===== config.mk =====
export PLATFORM = asap7
export DESIGN_NAME = inst_queue
export DESIGN_NICKNAME = d
export VERILOG_FILES = /design/src/rtl/inst_queue.sv
export SDC_FILE = /design/constraint.sdc
export NUM_CORES = 1
export LEC_CHECK = 0
export BUFFER_PORTS_ARGS = -buffer_cell BUFx2_ASAP7_75t_R
export CORE_MARGIN = 0.5
export CORE_UTILIZATION = 27
export CORNER = TC
export CTS_CLUSTER_DIAMETER = 5
export DETAILED_ROUTE_END_ITERATION = 8
export GPL_ROUTABILITY_DRIVEN = 1
export PLACE_DENSITY = 0.42
export RECOVER_POWER = 100
export SYNTH_ARGS = -nofsm -noshare
export SYNTH_HDL_FRONTEND = slang
export SYNTH_SLANG_ARGS = --single-unit

===== constraint.sdc =====
# times in ps, capacitances in fF
create_clock -name clk1 -period 290 [get_ports clk1]
set_clock_uncertainty 20 [all_clocks]
set_input_delay 14.5 -clock clk1 [delete_from_list [all_inputs] [get_ports clk1]]
set_output_delay 14.5 -clock clk1 [all_outputs]
set_load 1 [all_outputs]

===== src/rtl/inst_queue.sv =====
// -----------------------------------------------------------------------------
// inst_queue
//   Fetch/decode buffer that sits directly in front of the issue stage.
//   - Fetches one IW-bit word per cycle from instruction memory at the PC.
//   - Keeps {pc, word} pairs in a DEPTH-entry circular queue.
//   - Presents the decoded head fields to issue through a valid/ready handshake.
//   - A flush empties the queue and redirects the PC for branch recovery.
//   Optional feature macro: IQ_HALT_DETECT_EN. When it is defined, a fetched
//   word with func == 4'b1111 stops fetching until the next flush or reset.
//   When it is undefined, halted is always 0.
//
// Ports
//   clk1        in   single clock; all state changes on its rising edge
//   reset       in   asynchronous, active-high
//   fetch_en    in   permit a fetch this cycle
//   imem_addr   out  current PC, driven from the pc register
//   imem_rdata  in   word at imem_addr, valid in the same cycle
//   flush       in   discard the queue and load flush_pc into the PC
//   flush_pc    in   redirect target
//   iss_valid   out  head entry present
//   iss_ready   in   issue accepts the head (pop = iss_valid & iss_ready)
//   iss_func    out  head func; 0 when the queue is empty
//   iss_rd      out  head rd; 0 when the queue is empty
//   iss_rs1     out  head rs1; 0 when the queue is empty
//   iss_rs2     out  head rs2; 0 when the queue is empty
//   iss_pc      out  PC of the head instruction; 0 when the queue is empty
//   q_count     out  occupancy, 0..DEPTH
//   halted      out  fetch stopped by a halt word
// -----------------------------------------------------------------------------
module inst_queue #(
    parameter int DEPTH = 4,
    parameter int PC_W  = 8,
    parameter int IW    = 16
) (
    input  logic                     clk1,
    input  logic                     reset,
    input  logic                     fetch_en,
    output logic [PC_W-1:0]          imem_addr,
    input  logic [IW-1:0]            imem_rdata,
    input  logic                     flush,
    input  logic [PC_W-1:0]          flush_pc,
    output logic                     iss_valid,
    input  logic                     iss_ready,
    output logic [3:0]               iss_func,
    output logic [3:0]               iss_rd,
    output logic [3:0]               iss_rs1,
    output logic [3:0]               iss_rs2,
    output logic [PC_W-1:0]          iss_pc,
    output logic [$clog2(DEPTH):0]   q_count,
    output logic                     halted
);

    localparam int AW = $clog2(DEPTH);
    localparam int CW = AW + 1;

    localparam logic [AW-1:0]   PTR_ONE  = AW'(1'b1);
    localparam logic [CW-1:0]   CNT_ONE  = CW'(1'b1);
    localparam logic [CW-1:0]   CNT_FULL = CW'(DEPTH);
    localparam logic [PC_W-1:0] PC_ONE   = PC_W'(1'b1);

    // State registers
    logic [PC_W-1:0] pc_r;
    logic [AW-1:0]   head_r;
    logic [AW-1:0]   tail_r;
    logic [CW-1:0]   count_r;
    logic            halted_r;
    logic [PC_W-1:0] ent_pc_r   [DEPTH];
    logic [IW-1:0]   ent_word_r [DEPTH];

    // Handshake and control terms
    logic            valid_s;
    logic            full_s;
    logic            pop_s;
    logic            push_s;
    logic            halt_hit_s;
    logic [IW-1:0]   head_word_s;
    logic [PC_W-1:0] head_pc_s;

    assign valid_s     = (count_r != {CW{1'b0}});
    assign full_s      = (count_r == CNT_FULL);
    assign pop_s       = valid_s & iss_ready;
    // A full queue can still accept a word when the head leaves in the same cycle.
    assign push_s      = fetch_en & ~halted_r & (~full_s | pop_s);
    assign head_word_s = ent_word_r[head_r];
    assign head_pc_s   = ent_pc_r[head_r];

`ifdef IQ_HALT_DETECT_EN
    // The halt word itself is queued; only subsequent fetches are stopped.
    assign halt_hit_s = push_s & (imem_rdata[IW-1 -: 4] == 4'b1111);
`else
    assign halt_hit_s = 1'b0;
`endif

    // PC, queue pointers, occupancy and halt flag; flush overrides push and pop
    always_ff @(posedge clk1 or posedge reset) begin
        if (reset) begin
            pc_r     <= {PC_W{1'b0}};
            head_r   <= {AW{1'b0}};
            tail_r   <= {AW{1'b0}};
            count_r  <= {CW{1'b0}};
            halted_r <= 1'b0;
        end else if (flush) begin
            pc_r     <= flush_pc;
            head_r   <= {AW{1'b0}};
            tail_r   <= {AW{1'b0}};
            count_r  <= {CW{1'b0}};
            halted_r <= 1'b0;
        end else begin
            if (push_s) begin
                tail_r <= tail_r + PTR_ONE;
                pc_r   <= pc_r + PC_ONE;
            end else begin
                tail_r <= tail_r;
                pc_r   <= pc_r;
            end
            if (pop_s) begin
                head_r <= head_r + PTR_ONE;
            end else begin
                head_r <= head_r;
            end
            case ({push_s, pop_s})
                2'b10:   count_r <= count_r + CNT_ONE;
                2'b01:   count_r <= count_r - CNT_ONE;
                default: count_r <= count_r;
            endcase
            if (halt_hit_s) begin
                halted_r <= 1'b1;
            end else begin
                halted_r <= halted_r;
            end
        end
    end

    // Entry storage: write {pc, word} at the tail on every accepted fetch
    always_ff @(posedge clk1 or posedge reset) begin
        if (reset) begin
            for (int i = 0; i < DEPTH; i++) begin
                ent_pc_r[i]   <= {PC_W{1'b0}};
                ent_word_r[i] <= {IW{1'b0}};
            end
        end else if (push_s && !flush) begin
            ent_pc_r[tail_r]   <= pc_r;
            ent_word_r[tail_r] <= imem_rdata;
        end else begin
            for (int i = 0; i < DEPTH; i++) begin
                ent_pc_r[i]   <= ent_pc_r[i];
                ent_word_r[i] <= ent_word_r[i];
            end
        end
    end

    // Decode the head entry; all fields read as zero while the queue is empty
    always_comb begin
        iss_func = 4'h0;
        iss_rd   = 4'h0;
        iss_rs1  = 4'h0;
        iss_rs2  = 4'h0;
        iss_pc   = {PC_W{1'b0}};
        if (valid_s) begin
            iss_func = head_word_s[IW-1 -: 4];
            iss_rd   = head_word_s[IW-5 -: 4];
            iss_rs1  = head_word_s[IW-9 -: 4];
            iss_rs2  = head_word_s[IW-13 -: 4];
            iss_pc   = head_pc_s;
        end else begin
            iss_func = 4'h0;
            iss_rd   = 4'h0;
            iss_rs1  = 4'h0;
            iss_rs2  = 4'h0;
            iss_pc   = {PC_W{1'b0}};
        end
    end

    assign imem_addr = pc_r;
    assign iss_valid = valid_s;
    assign q_count   = count_r;
    assign halted    = halted_r;

endmodule

Yosys cells after proc, flatten, opt, wreduce, memory -nomap -nowiden
Cells that the tools add are included.

word-level totals
  logic and storage cells = 65
  output and inout port bits = 37
  register bits after elaboration = 112

cells by class
  bitwise gates (word level) = 8
  equal/unequal tests = 3
  order comparisons = 3
  muxes and demuxes = 26
  add/sub/neg operators = 5
  reduce and logical (&&, ||, !) cells = 7

operator list
  kind                 number
  $bwmux 64            1
  $mux 16              3
  $mux 8               6
  $bmux 16 s2          1
  $bwmux 32            1
  $demux 16 s2         1
  $bmux 8 s2           1
  $demux 8 s2          1
  $mux 4               4
  $add 8x1->8 const B  1
  $mux 2               4
  $ge 3x3->1 const B   2
  $not 2->3            2
  $pmux 3 s2           1
  $reduce_bool 3->1    2
  $add 2x1->2 const B  2
  $reduce_bool 2->1    2
  $add 3x1->3 const B  1
  $and 1x1->1          3
  $eq 3x3->1 const B   1
  $lt 3x1->1 const B   1
  $mux 3               1
  $sub 3x1->3 const B  1
  $eq 2x1->1 const B   1
  6 further kinds      8

Depth between registers and ports, before layout
Gate-level depths: netlist of run 1.

  word-level depth = 7
  mapped depth = 7

Least setup slack after synthesis of run 1
No wires, ideal clock.

  path kind = register to register
  start = register pc_r[2] (netlist: imem_addr[2])
  end = register pc_r[7] (netlist: imem_addr[7])
  cell stages (with the launch flop) = 5
  path slack = 5.4 ps
  required time = 261.5 ps
  clock period less this slack = 284.6 ps
  arrival = 256.1 ps
  path through = DFFASRHQNx1 > OR4x2 > OR4x1 > OR4x1 > OA211x2

between the ends
  longest elaborated chain between the ends = 3

RTL lines
  item                    line  source
  start, declared         62    logic [PC_W-1:0] pc_r;
  start signal, assigned  97    pc_r <= {PC_W{1'b0}};
  start signal, assigned  103   pc_r <= flush_pc;
  start signal, assigned  111   pc_r <= pc_r + PC_ONE;
  $add 8x1->8             111
  $mux 8                  109   if (push_s) begin
  $mux 8                  102   end else if (flush) begin

Every way passes these cells. The select of a mux whose other input is x is not followed.
A chain may end at the register's enable or synchronous reset.

Worst setup path after layout of run 1
  start = register head_r[0]
  end = output iss_rs1[2]

between the ends
  longest elaborated chain between the ends = 5

RTL lines
  item                                         line  source
  start, declared                              63    logic [AW-1:0] head_r;
  start signal, assigned                       98    head_r <= {AW{1'b0}};
  start signal, assigned                       104   head_r <= {AW{1'b0}};
  start signal, assigned                       117   head_r <= head_r + PTR_ONE;
  $not 2->3 (not written as such)              84    assign head_word_s = ent_word_r[head_r];
  $bmux 16 s2                                  84
  $mux 16 (not written as such) (2 in series)  84
  $mux 4                                       159   if (valid_s) begin
  end, declared                                46    output logic [3:0] iss_rs1,

Every way passes these cells. The select of a mux whose other input is x is not followed.

==> run metrics, run 1 <==
Critical R2R Launch q_count[2]; final instance area about 120 sq um; Die Area about 370 sq um; violated checks negative setup slack; Final Power between 1 and 1.5 mW; DRT Pass-1 Iters 4; Worst setup endpoint iss_rs1[2]; final worst setup slack -33.67 ps; Avg Vias per Cell roughly 6.7; Pwr per Cell Area 12250 mW/mm^2; status complete, but fails checks; Nets 991; DR WL/cell between 2 and 2.5 um; CTS sink cnt between 100 and 150; Slew @ Worst Pin around 150 ps; # Max-Cap Violations 0; fin crit period ~320 ps; CP endpoint kind output pin; r2r worst-path depth 7; Syn Area/Cell 0.1392 sq um; post-synthesis sequential area ratio a little under half; vias in the first global route between 6000 and 7000; largest net degree at the start of global routing 34; Peak Freq 3090 MHz; Die W 19.12 um; leakage approximately 90 nW; Post-DP Area 102.3 sq um; Vias between 7000 and 8000; Initial Util 27.59%; clock slew at reported path FFs 33 ps; biggest area consumer among synthesized cells DFFASRHQNx1; Cell variety after synth 29; Place WS 27.16 ps; max_slew headroom a little over half; CTS tree done; Worst EP arrival between 200 and 300 ps; Detailed Place HPWL 1.396 mm; Ports 66; CTS Buf Count 9; Post-DRT Antenna Nets 0; Syn. warnings 1; Max IR drop VDD around 3300 uV; Final Cycle Share 111.6%; gr ovfl total 0; RSZ-0062 raised after global routing true; top cells by area, synth DFFASRHQNx1 (47%), OA21x2 (13%), NAND2x1 (7.6%), OA211x2 (7.0%), AO21x1 (4.7%); data required time of the critical path 256 ps; Cell Rows 66; Hold WC Path Type in2reg; Clock Latency Late Sink roughly 70 ps; clock root buffer BUFx4; post-synthesis cell area 88.69 sq um; FF-to-FF End ent_word_r[38]; CTS H-Tree Depth 3; final hold vios 0; first-pass GRT wire length about 3.7 mm; Setup crit start kind flop; highest net fanout along the worst path 6; Yosys top cell area share between 40% and 50%; #FFs+latches synth about 110; port bufs 64; First DRT Iteration DRCs ~110; crit path from head_r[0]; GPL Wtd Cong slightly above 0.5; Post-Synthesis Cells ~640; Setup TNS Final -841.1 ps; max-slew violations 0; DRC 0; R2R setup slack -15 ps; layout cell share with drive strength beyond 1 ~47%; GR Util All Layers between 8 and 9%; CP Class reg2out; core box area 321.4 sq um; diode count 0; Area growth, synth to finish 31.83%; Chip Height roughly 19 um; CTS max path bufs 2; Total Routed Length approximately 2.5 mm; final setup fails 35
final cells by class:
class	count	area, sq um
inverters	82	3.703
repair buffers	257	21.83
clock inverters	3	0.2333
fillers	1639	204.5
tie cells	112	4.899
clock buffers	11	1.196
multi-input cells	389	39.13
well taps	132	3.849
flip-flops and latches	111	42.08
layer usage:
layer / global-route usage, % / share of wire, % / wire [um]
M2: 19.20 / 40 / 1024
M3: 17.11 / 50 / 1277
M4: 2.312 / 7.7 / 197
M5: 1.903 / 1.8 / 47
M6: 0 / 0 / 0
M7: 0 / 0 / 0
worst min path at each step:
stage                     start            to  cells after the start
finish              flush_pc[0]  imem_addr[0]                      6
global route        flush_pc[0]  imem_addr[0]                      6
CTS                       reset  ent_pc_r[27]                      6
detailed placement  flush_pc[4]  imem_addr[4]                      2
global placement    flush_pc[4]  imem_addr[4]                      2
floorplan           flush_pc[6]  imem_addr[6]                      1
power by group:
part           internal [mW]  total [mW]  switching, mW
Clock                 0.0789       0.231          0.152
Sequential             0.586       0.652         0.0668
Combinational          0.316       0.549          0.233
layout by cell type (no fill, tap or decap), types with 2 or more instances in the layout:
master | netlist | final
AND2x2 | 7 | 7
AND3x1 | 18 | 18
AO21x1 | 48 | 48
AO22x1 | 2 | 2
AOI21x1 | 20 | 20
BUFx10 | 0 | 3
BUFx12f | 0 | 5
BUFx2 | 46 | 189
BUFx3 | 5 | 43
BUFx4 | 0 | 12
BUFx4f | 1 | 3
BUFx6f | 1 | 12
DFFASRHQNx1 | 111 | 111
INVx1 | 82 | 80
INVx3 | 0 | 2
NAND2x1 | 77 | 75
NAND2x2 | 0 | 2
NOR2x1 | 6 | 6
OA211x2 | 53 | 53
OA21x2 | 114 | 114
OAI21x1 | 5 | 5
OR3x1 | 22 | 22
OR4x1 | 4 | 4
OR5x1 | 3 | 3
TIEHIx1 | 1 | 111
XNOR2x2 | 3 | 3
registers in the layout, summed over array words and instances, names as in the netlist:
| register | flops |
|---|---|
| ent_word_r | 64 |
| ent_pc_r | 32 |
| imem_addr | 8 |
| q_count | 3 |
| head_r | 2 |
| tail_r | 2 |
logic make-up after synthesis:
group                     share of synthesized area (%)
and+or+nand+nor                                   14.29
other                                           0.09864
DFF                                               47.44
buffers and inverters                             8.614
AOI/OAI and AO/OA                                 28.83
xor gates and xnor gates                         0.7233
critical path, stage by stage (launching register included):
cell         delay [ps]
DFFASRHQNx1          65
BUFx6f               28
INVx8                13
BUFx12f              20
NAND2x1               9
OA211x2              35
OA21x2               24
BUFx2                19
cells in the mapped netlist:
| library cell | instances |
|---|---|
| OA21x2 | 114 |
| DFFASRHQNx1 | 111 |
| INVx1 | 82 |
| NAND2x1 | 77 |
| OA211x2 | 53 |
| AO21x1 | 48 |
| BUFx2 | 46 |
| OR3x1 | 22 |
| AOI21x1 | 20 |
| AND3x1 | 18 |
| AND2x2 | 7 |
| NOR2x1 | 6 |
| BUFx3 | 5 |
| OAI21x1 | 5 |
| OR4x1 | 4 |
| OR5x1 | 3 |
| XNOR2x2 | 3 |
| AO22x1 | 2 |
| AND4x1 | 1 |
| AO211x2 | 1 |
| BUFx4f | 1 |
| BUFx6f | 1 |
| NAND3x1 | 1 |
| NOR3x1 | 1 |
| OA22x2 | 1 |
| OR4x2 | 1 |
| TIEHIx1 | 1 |
| TIELOx1 | 1 |
| XOR2x2 | 1 |
repair_timing:
action	CTS	global route
setup buffers	8	13
hold buffers	123	1
hold endpoints to repair	174	3
cloned	5	5
pin swaps	1	10
endpoints found under the setup margin	25	35
resized for setup	26	37
per-stage QoR:
step / hold slack, ps / cells / utilization [%]
after floorplan: 2.928 / 747 / -
after global placement: 20.14 / 930 / 31.84
after detailed placement: 20.14 / 930 / 31.84
after CTS: 0.4259 / 1080 / 35.76
after global routing: 0.2778 / 1097 / 36.38
final: 5.044 / 1097 / 36.38
Note: power is estimated with default switching activity, not from simulation.
==> run 2: changes to the inputs <==
BUFFER_PORTS_ARGS = -buffer_cell BUFx4_ASAP7_75t_R   (was -buffer_cell BUFx2_ASAP7_75t_R)
==> run 2 against run 1 <==
Compared with the run above: the run still ends with negative setup slack unresolved; critical path type unchanged; via count decreased by 4.1%; sequential share of layout area increased by 0.085 points; final cell count decreased by 2.3%; utilization decreased by 0.086 points; wire length decreased by 7.9%; worst hold slack got worse by 0.70 ps.
==> run metrics, run 2 (synthesized netlist as in run 1, its figures left out) <==
worst-path cell chain INVx2 > BUFx12f > NAND2x1 > OA211x2 > OA21x2 > BUFx4; Setup crit start kind flop; DRT Pass-1 Iters 4; DRC 0; CP endpoint kind output pin; leakage approximately 90 nW; RSZ-0062 raised after global routing true; data required time of the critical path approximately 260 ps; CTS H-Tree Depth 3; Total Routed Length between 2 and 2.5 mm; final worst setup slack -46.94 ps; final hold vios 0; violated checks negative setup slack; clock root buffer BUFx4; Cell Rows between 60 and 70; port bufs 64; M4 WL between 100 and 150 um; First DRT Iteration DRCs 140; Peak Freq around 3000 MHz; Detailed Place HPWL between 1 and 1.5 mm; final instance area about 120 sq um; Pwr per Cell Area between 10000 and 15000 mW/mm^2; Crit path buffers/inverters 3; Avg Vias per Cell about 6.6; CTS Buf Count 9; layout cell share with drive strength beyond 1 between 40% and 50%; CTS max path bufs 2; Top reg by flops ent_word_r; max_slew headroom between 30% and 40%; largest net degree at the start of global routing 45; CP max stage cell DFFASRHQNx1; # Max-Cap Violations 0; max-slew violations 0; Chip Height ~19 um; WHS Path Cells 5; Nets slightly below 1000; Finished Layout Cells between 1000 and 1500; core box area around 320 sq um; Area growth, synth to finish 31.51%; fin crit period ~340 ps; r2r worst-path depth 7; highest net fanout along the worst path 21; Clock Latency Late Sink around 71 ps; GPL Wtd Cong roughly 0.52; M2 wire length around 1000 um; GR Util All Layers slightly below 8%; Vias between 7000 and 8000; DR WL/cell between 2 and 2.5 um; vias in the first global route 6646; Core Util, Final 36.29%; crit-path max cell delay roughly 78 ps; DR top layer M5; status complete, but fails checks; diode count 0; wire length on M3 1.181 mm; CP Class reg2out; gr ovfl total 0; CTS sink cnt roughly 110; CTS tree done; placed instance count 932; Hold WC Path Type in2reg; Final Cycle Share 116.2%; Worst EP arrival 302 ps; final setup fails 55; clock slew at reported path FFs 33 ps; Die Area around 370 sq um; max reg flops 64; Ports 66; Crit path depth 6; final hold slack about 4.3 ps; Slew @ Worst Pin ~200 ps; commonest non-fill, non-tap cell in the layout BUFx2; commonest cells after routing, fill and taps aside BUFx2 (120), OA21x2 (114), DFFASRHQNx1 (111), TIEHIx1 (111), INVx1 (81); Crit path max-delay family flip-flops; Max IR drop VDD approximately 3300 uV; Initial Util between 20 and 30%; Die W 19.12 um; first-pass GRT wire length between 3 and 4 mm; Final Power between 1 and 1.5 mW; Post-DP Area about 100 sq um; Post-DRT Antenna Nets 0
## run 2: cell types whose count changed in the layout (fill, tap and decap cells not counted), moves of 2 or more
cell / previous run / this run
BUFx2: 189 / 120
BUFx4: 12 / 67
BUFx4f: 3 / 1
BUFx12f: 5 / 8
BUFx3: 43 / 31
## run 2: worst register-to-register path, stage delays in order, from the launching register on
cell         delay (ps)
DFFASRHQNx1          65
BUFx2                25
NOR2x1               19
AOI21x1              22
NAND2x1              34
BUFx2                58
OA21x2               37
BUFx2                17
## run 2: final timing paths
kind	start	end	slack, ps
worst max-delay path	head_r[0]	iss_rs1[0]	-47
worst min-delay path	imem_rdata[11]	ent_word_r[59]	4
worst max register to register	q_count[2]	ent_word_r[48]	-23
worst min register to register	ent_pc_r[31]	ent_pc_r[31]	39
max in group asynchronous	reset	imem_addr[7]	150
min in group asynchronous	reset	ent_word_r[18]	32
## run 2: what timing repair did
action | in CTS | in global routing
gates cloned | 3 | 3
endpoints found under the hold margin | 112 | 0
hold buffers | 104 | 0
pin swaps | 6 | 4
gates resized for setup | 35 | 20
setup endpoints to repair | 25 | 42
setup buffers | 5 | 10
## run 2: cell type report
| cell class | instances | area, sq um |
|---|---|---|
| clock buffer | 12 | 1.400 |
| multi-input combinational | 389 | 39.07 |
| inverter | 82 | 3.601 |
| fill | 1631 | 204.8 |
| clock inverter | 4 | 0.3208 |
| timing repair buffer | 230 | 21.42 |
| tie | 112 | 4.899 |
| sequential | 111 | 42.08 |
| tap | 132 | 3.849 |
## run 2: report_power, final
| group | internal [mW] | total [mW] | switching [mW] |
|---|---|---|---|
| Clock | 0.0948 | 0.252 | 0.157 |
| Combinational | 0.321 | 0.549 | 0.228 |
| Sequential | 0.586 | 0.652 | 0.0661 |
## run 2: layer usage
metal | vias up | track usage, %
M6 | 0 | 0
M7 | - | 0
M5 | 0 | 1.556
M1 | 2624 | -
M4 | 44 | 1.592
M2 | 4084 | 19.25
M3 | 322 | 16.03
## run 2: metrics by stage
stage / setup TNS (ps) / worst slack (ps)
floorplan: 0 / 5.365
finish: -1231 / -46.94
detailed placement: 0 / 26.74
CTS: -1008 / -45.62
global placement: 0 / 25.99
global route: -1809 / -58.40
==> run 3: changes to the inputs <==
PLACE_DENSITY = 0.41   (was 0.42)
clock period = 370 ps   (was 290 ps; I/O delays follow)
==> run 3 against run 2 <==
Compared with the run above: the flow finishes with violations (max-capacitance violations, max-slew violations); worst setup slack improved by 56 ps; sequential cell count did not move; highest routed layer unchanged; critical endpoint is now iss_rd[1]; die area did not move; non-clock buffer count fell by 41; largest cell class unchanged; final cell count fell by 3.8%; total power fell by 22%; combinational power fell by 27%; worst hold slack improved by 3.0 ps; utilization fell by 1.6 points; register-to-register slack improved by 49 ps; cell area fell by 4.5%; critical path type unchanged; global-route usage fell by 0.18 points.
==> run metrics, run 3 (synthesized netlist as in run 1, its figures left out) <==
Ports between 60 and 70; final instance area roughly 110 sq um; clock slew at reported path FFs around 32 ps; max-slew violations 52; GPL Wtd Cong ~0.53; first-pass GRT wire length around 3.5 mm; M2 wire length around 960 um; leakage around 80 nW; CTS sink cnt roughly 110; final setup fails 0; Clk pwr share a little under a fifth; CTS Buf Count 9; sw frac between 30% and 40%; Post-DP Area about 100 sq um; final worst setup slack approximately 9.1 ps; Slew @ Worst Pin around 500 ps; status complete, but fails checks; Initial Util 27.59%; final hold vios 0; Gate power share between 30% and 40%; wire length on M3 ~1.2 mm; # Max-Cap Violations 1; gr ovfl total 0; Worst EP arrival about 320 ps; internal power approximately 0.8 mW; First DRT Iteration DRCs 136; Avg Vias per Cell 6.609; Vias ~6800; Area growth, synth to finish 25.60%; Cell Rows between 60 and 70; port bufs 64; FF-to-FF End ent_word_r[4]; placed instance count roughly 910; Post-DRT Antenna Nets 0; Peak Freq between 2000 and 3000 MHz; fin crit period ~360 ps; FF+latch area around 42 sq um; CTS max path bufs 2; data required time of the critical path approximately 330 ps; Flop pwr share a little under half; Setup TNS Final 0 ps; Max IR drop VDD ~2500 uV; max_slew headroom -51.73%; Top reg by flops ent_word_r; Die W roughly 19 um; R2R setup slack ~26 ps; Detailed Place HPWL between 1 and 1.5 mm; Die Area between 300 and 400 sq um; Total Routed Length 2.268 mm; CP Class reg2out; clock root buffer BUFx4; Setup crit start kind flop; commonest cells after routing, fill and taps aside OA21x2 (114), BUFx2 (114), DFFASRHQNx1 (111), TIEHIx1 (111), INVx1 (80); Finished Layout Cells 1031; crit path from head_r[0]; layout cell share with drive strength beyond 1 between 40% and 50%; DR WL/cell ~2.2 um; diode count 0; Nets 923; final hold slack 7.316 ps; Final Cycle Share 97.54%; RSZ-0062 raised after global routing false; DRC 0; FILL cells approximately 1600; Hold Path Sink q_count[0]; vias in the first global route approximately 6400; r2r worst-path depth 6; CTS H-Tree Depth 3; Critical R2R Launch tail_r[0]; Final Power 1.128 mW; GR Util All Layers 7.718%; hold_sp iss_ready; max reg flops 64; Multi-input gate area 38.88 sq um; Place WS 63.47 ps; WHS Path Cells 6; Clock Latency Late Sink roughly 70 ps; Chip Height between 15 and 20 um; Hold WC Path Type in2reg; violated checks max-capacitance violations, max-slew violations; DRT Pass-1 Iters 4; Psw roughly 0.34 mW; highest net fanout along the worst path 64; M4 WL between 100 and 150 um; core box area about 320 sq um; Pwr per Cell Area around 10000 mW/mm^2; Core Util, Final 34.66%; CP endpoint kind output pin; largest net degree at the start of global routing between 60 and 70; CTS tree done
-- run 3: changes by cell type in the layout (fill, tap and decap cells not counted), moves of 2 or more --
cell     change
BUFx8        +2
BUFx6f      -10
BUFx2        -6
BUFx3       -24
BUFx12f      -8
BUFx4        +6
-- run 3: repair_timing --
item                       in CTS  in global routing
hold endpoints to repair      123                  1
setup buffers                   0                  2
setup endpoints to repair      24                 16
hold buffers                  100                  1
gates resized for setup         2                  3
-- run 3: per-layer routing --
metal / GRT usage [%] / share of wire [%]
M4: 1.990 / 5.3
M5: 1.153 / 1.2
M2: 18.28 / 42
M7: 0 / 0
M6: 0 / 0
M3: 16.05 / 51
-- run 3: worst max-delay path by stage --
stage,end,slack [ps],depth (start not counted)
6_report,iss_rd[1],9,4
5_1_grt,iss_pc[3],3,5
4_1_cts,iss_func[2],5,6
3_5_place_dp,imem_addr[5],63,5
3_3_place_gp,imem_addr[5],67,5
2_1_floorplan,ent_pc_r[0],35,1
-- run 3: cell type report --
type	count	share of cell area, %
multi-input cells	389	34.91
tie cells	112	4.398
well taps	132	3.456
inverters	82	3.272
repair buffers	189	14.45
flip-flops and latches	111	37.77
clock inverters	3	0.2356
clock buffers	13	1.505
-- run 3: critical path: stages (launching register included) --
cell and delay [ps]:
DFFASRHQNx1 79, BUFx10 45, OA211x2 54, OA21x2 24
BUFx4 25
-- run 3: power by group through the flow --
stage / registers, mW / clock network, mW / logic [mW]
6_report: 0.514 / 0.211 / 0.403
5_1_grt: 0.521 / 0.227 / 0.425
4_1_cts: 0.515 / 0.217 / 0.404
3_5_place_dp: 0.526 / 0 / 0.371
3_3_place_gp: 0.525 / 0 / 0.369
2_1_floorplan: 0.520 / 0 / 0.311
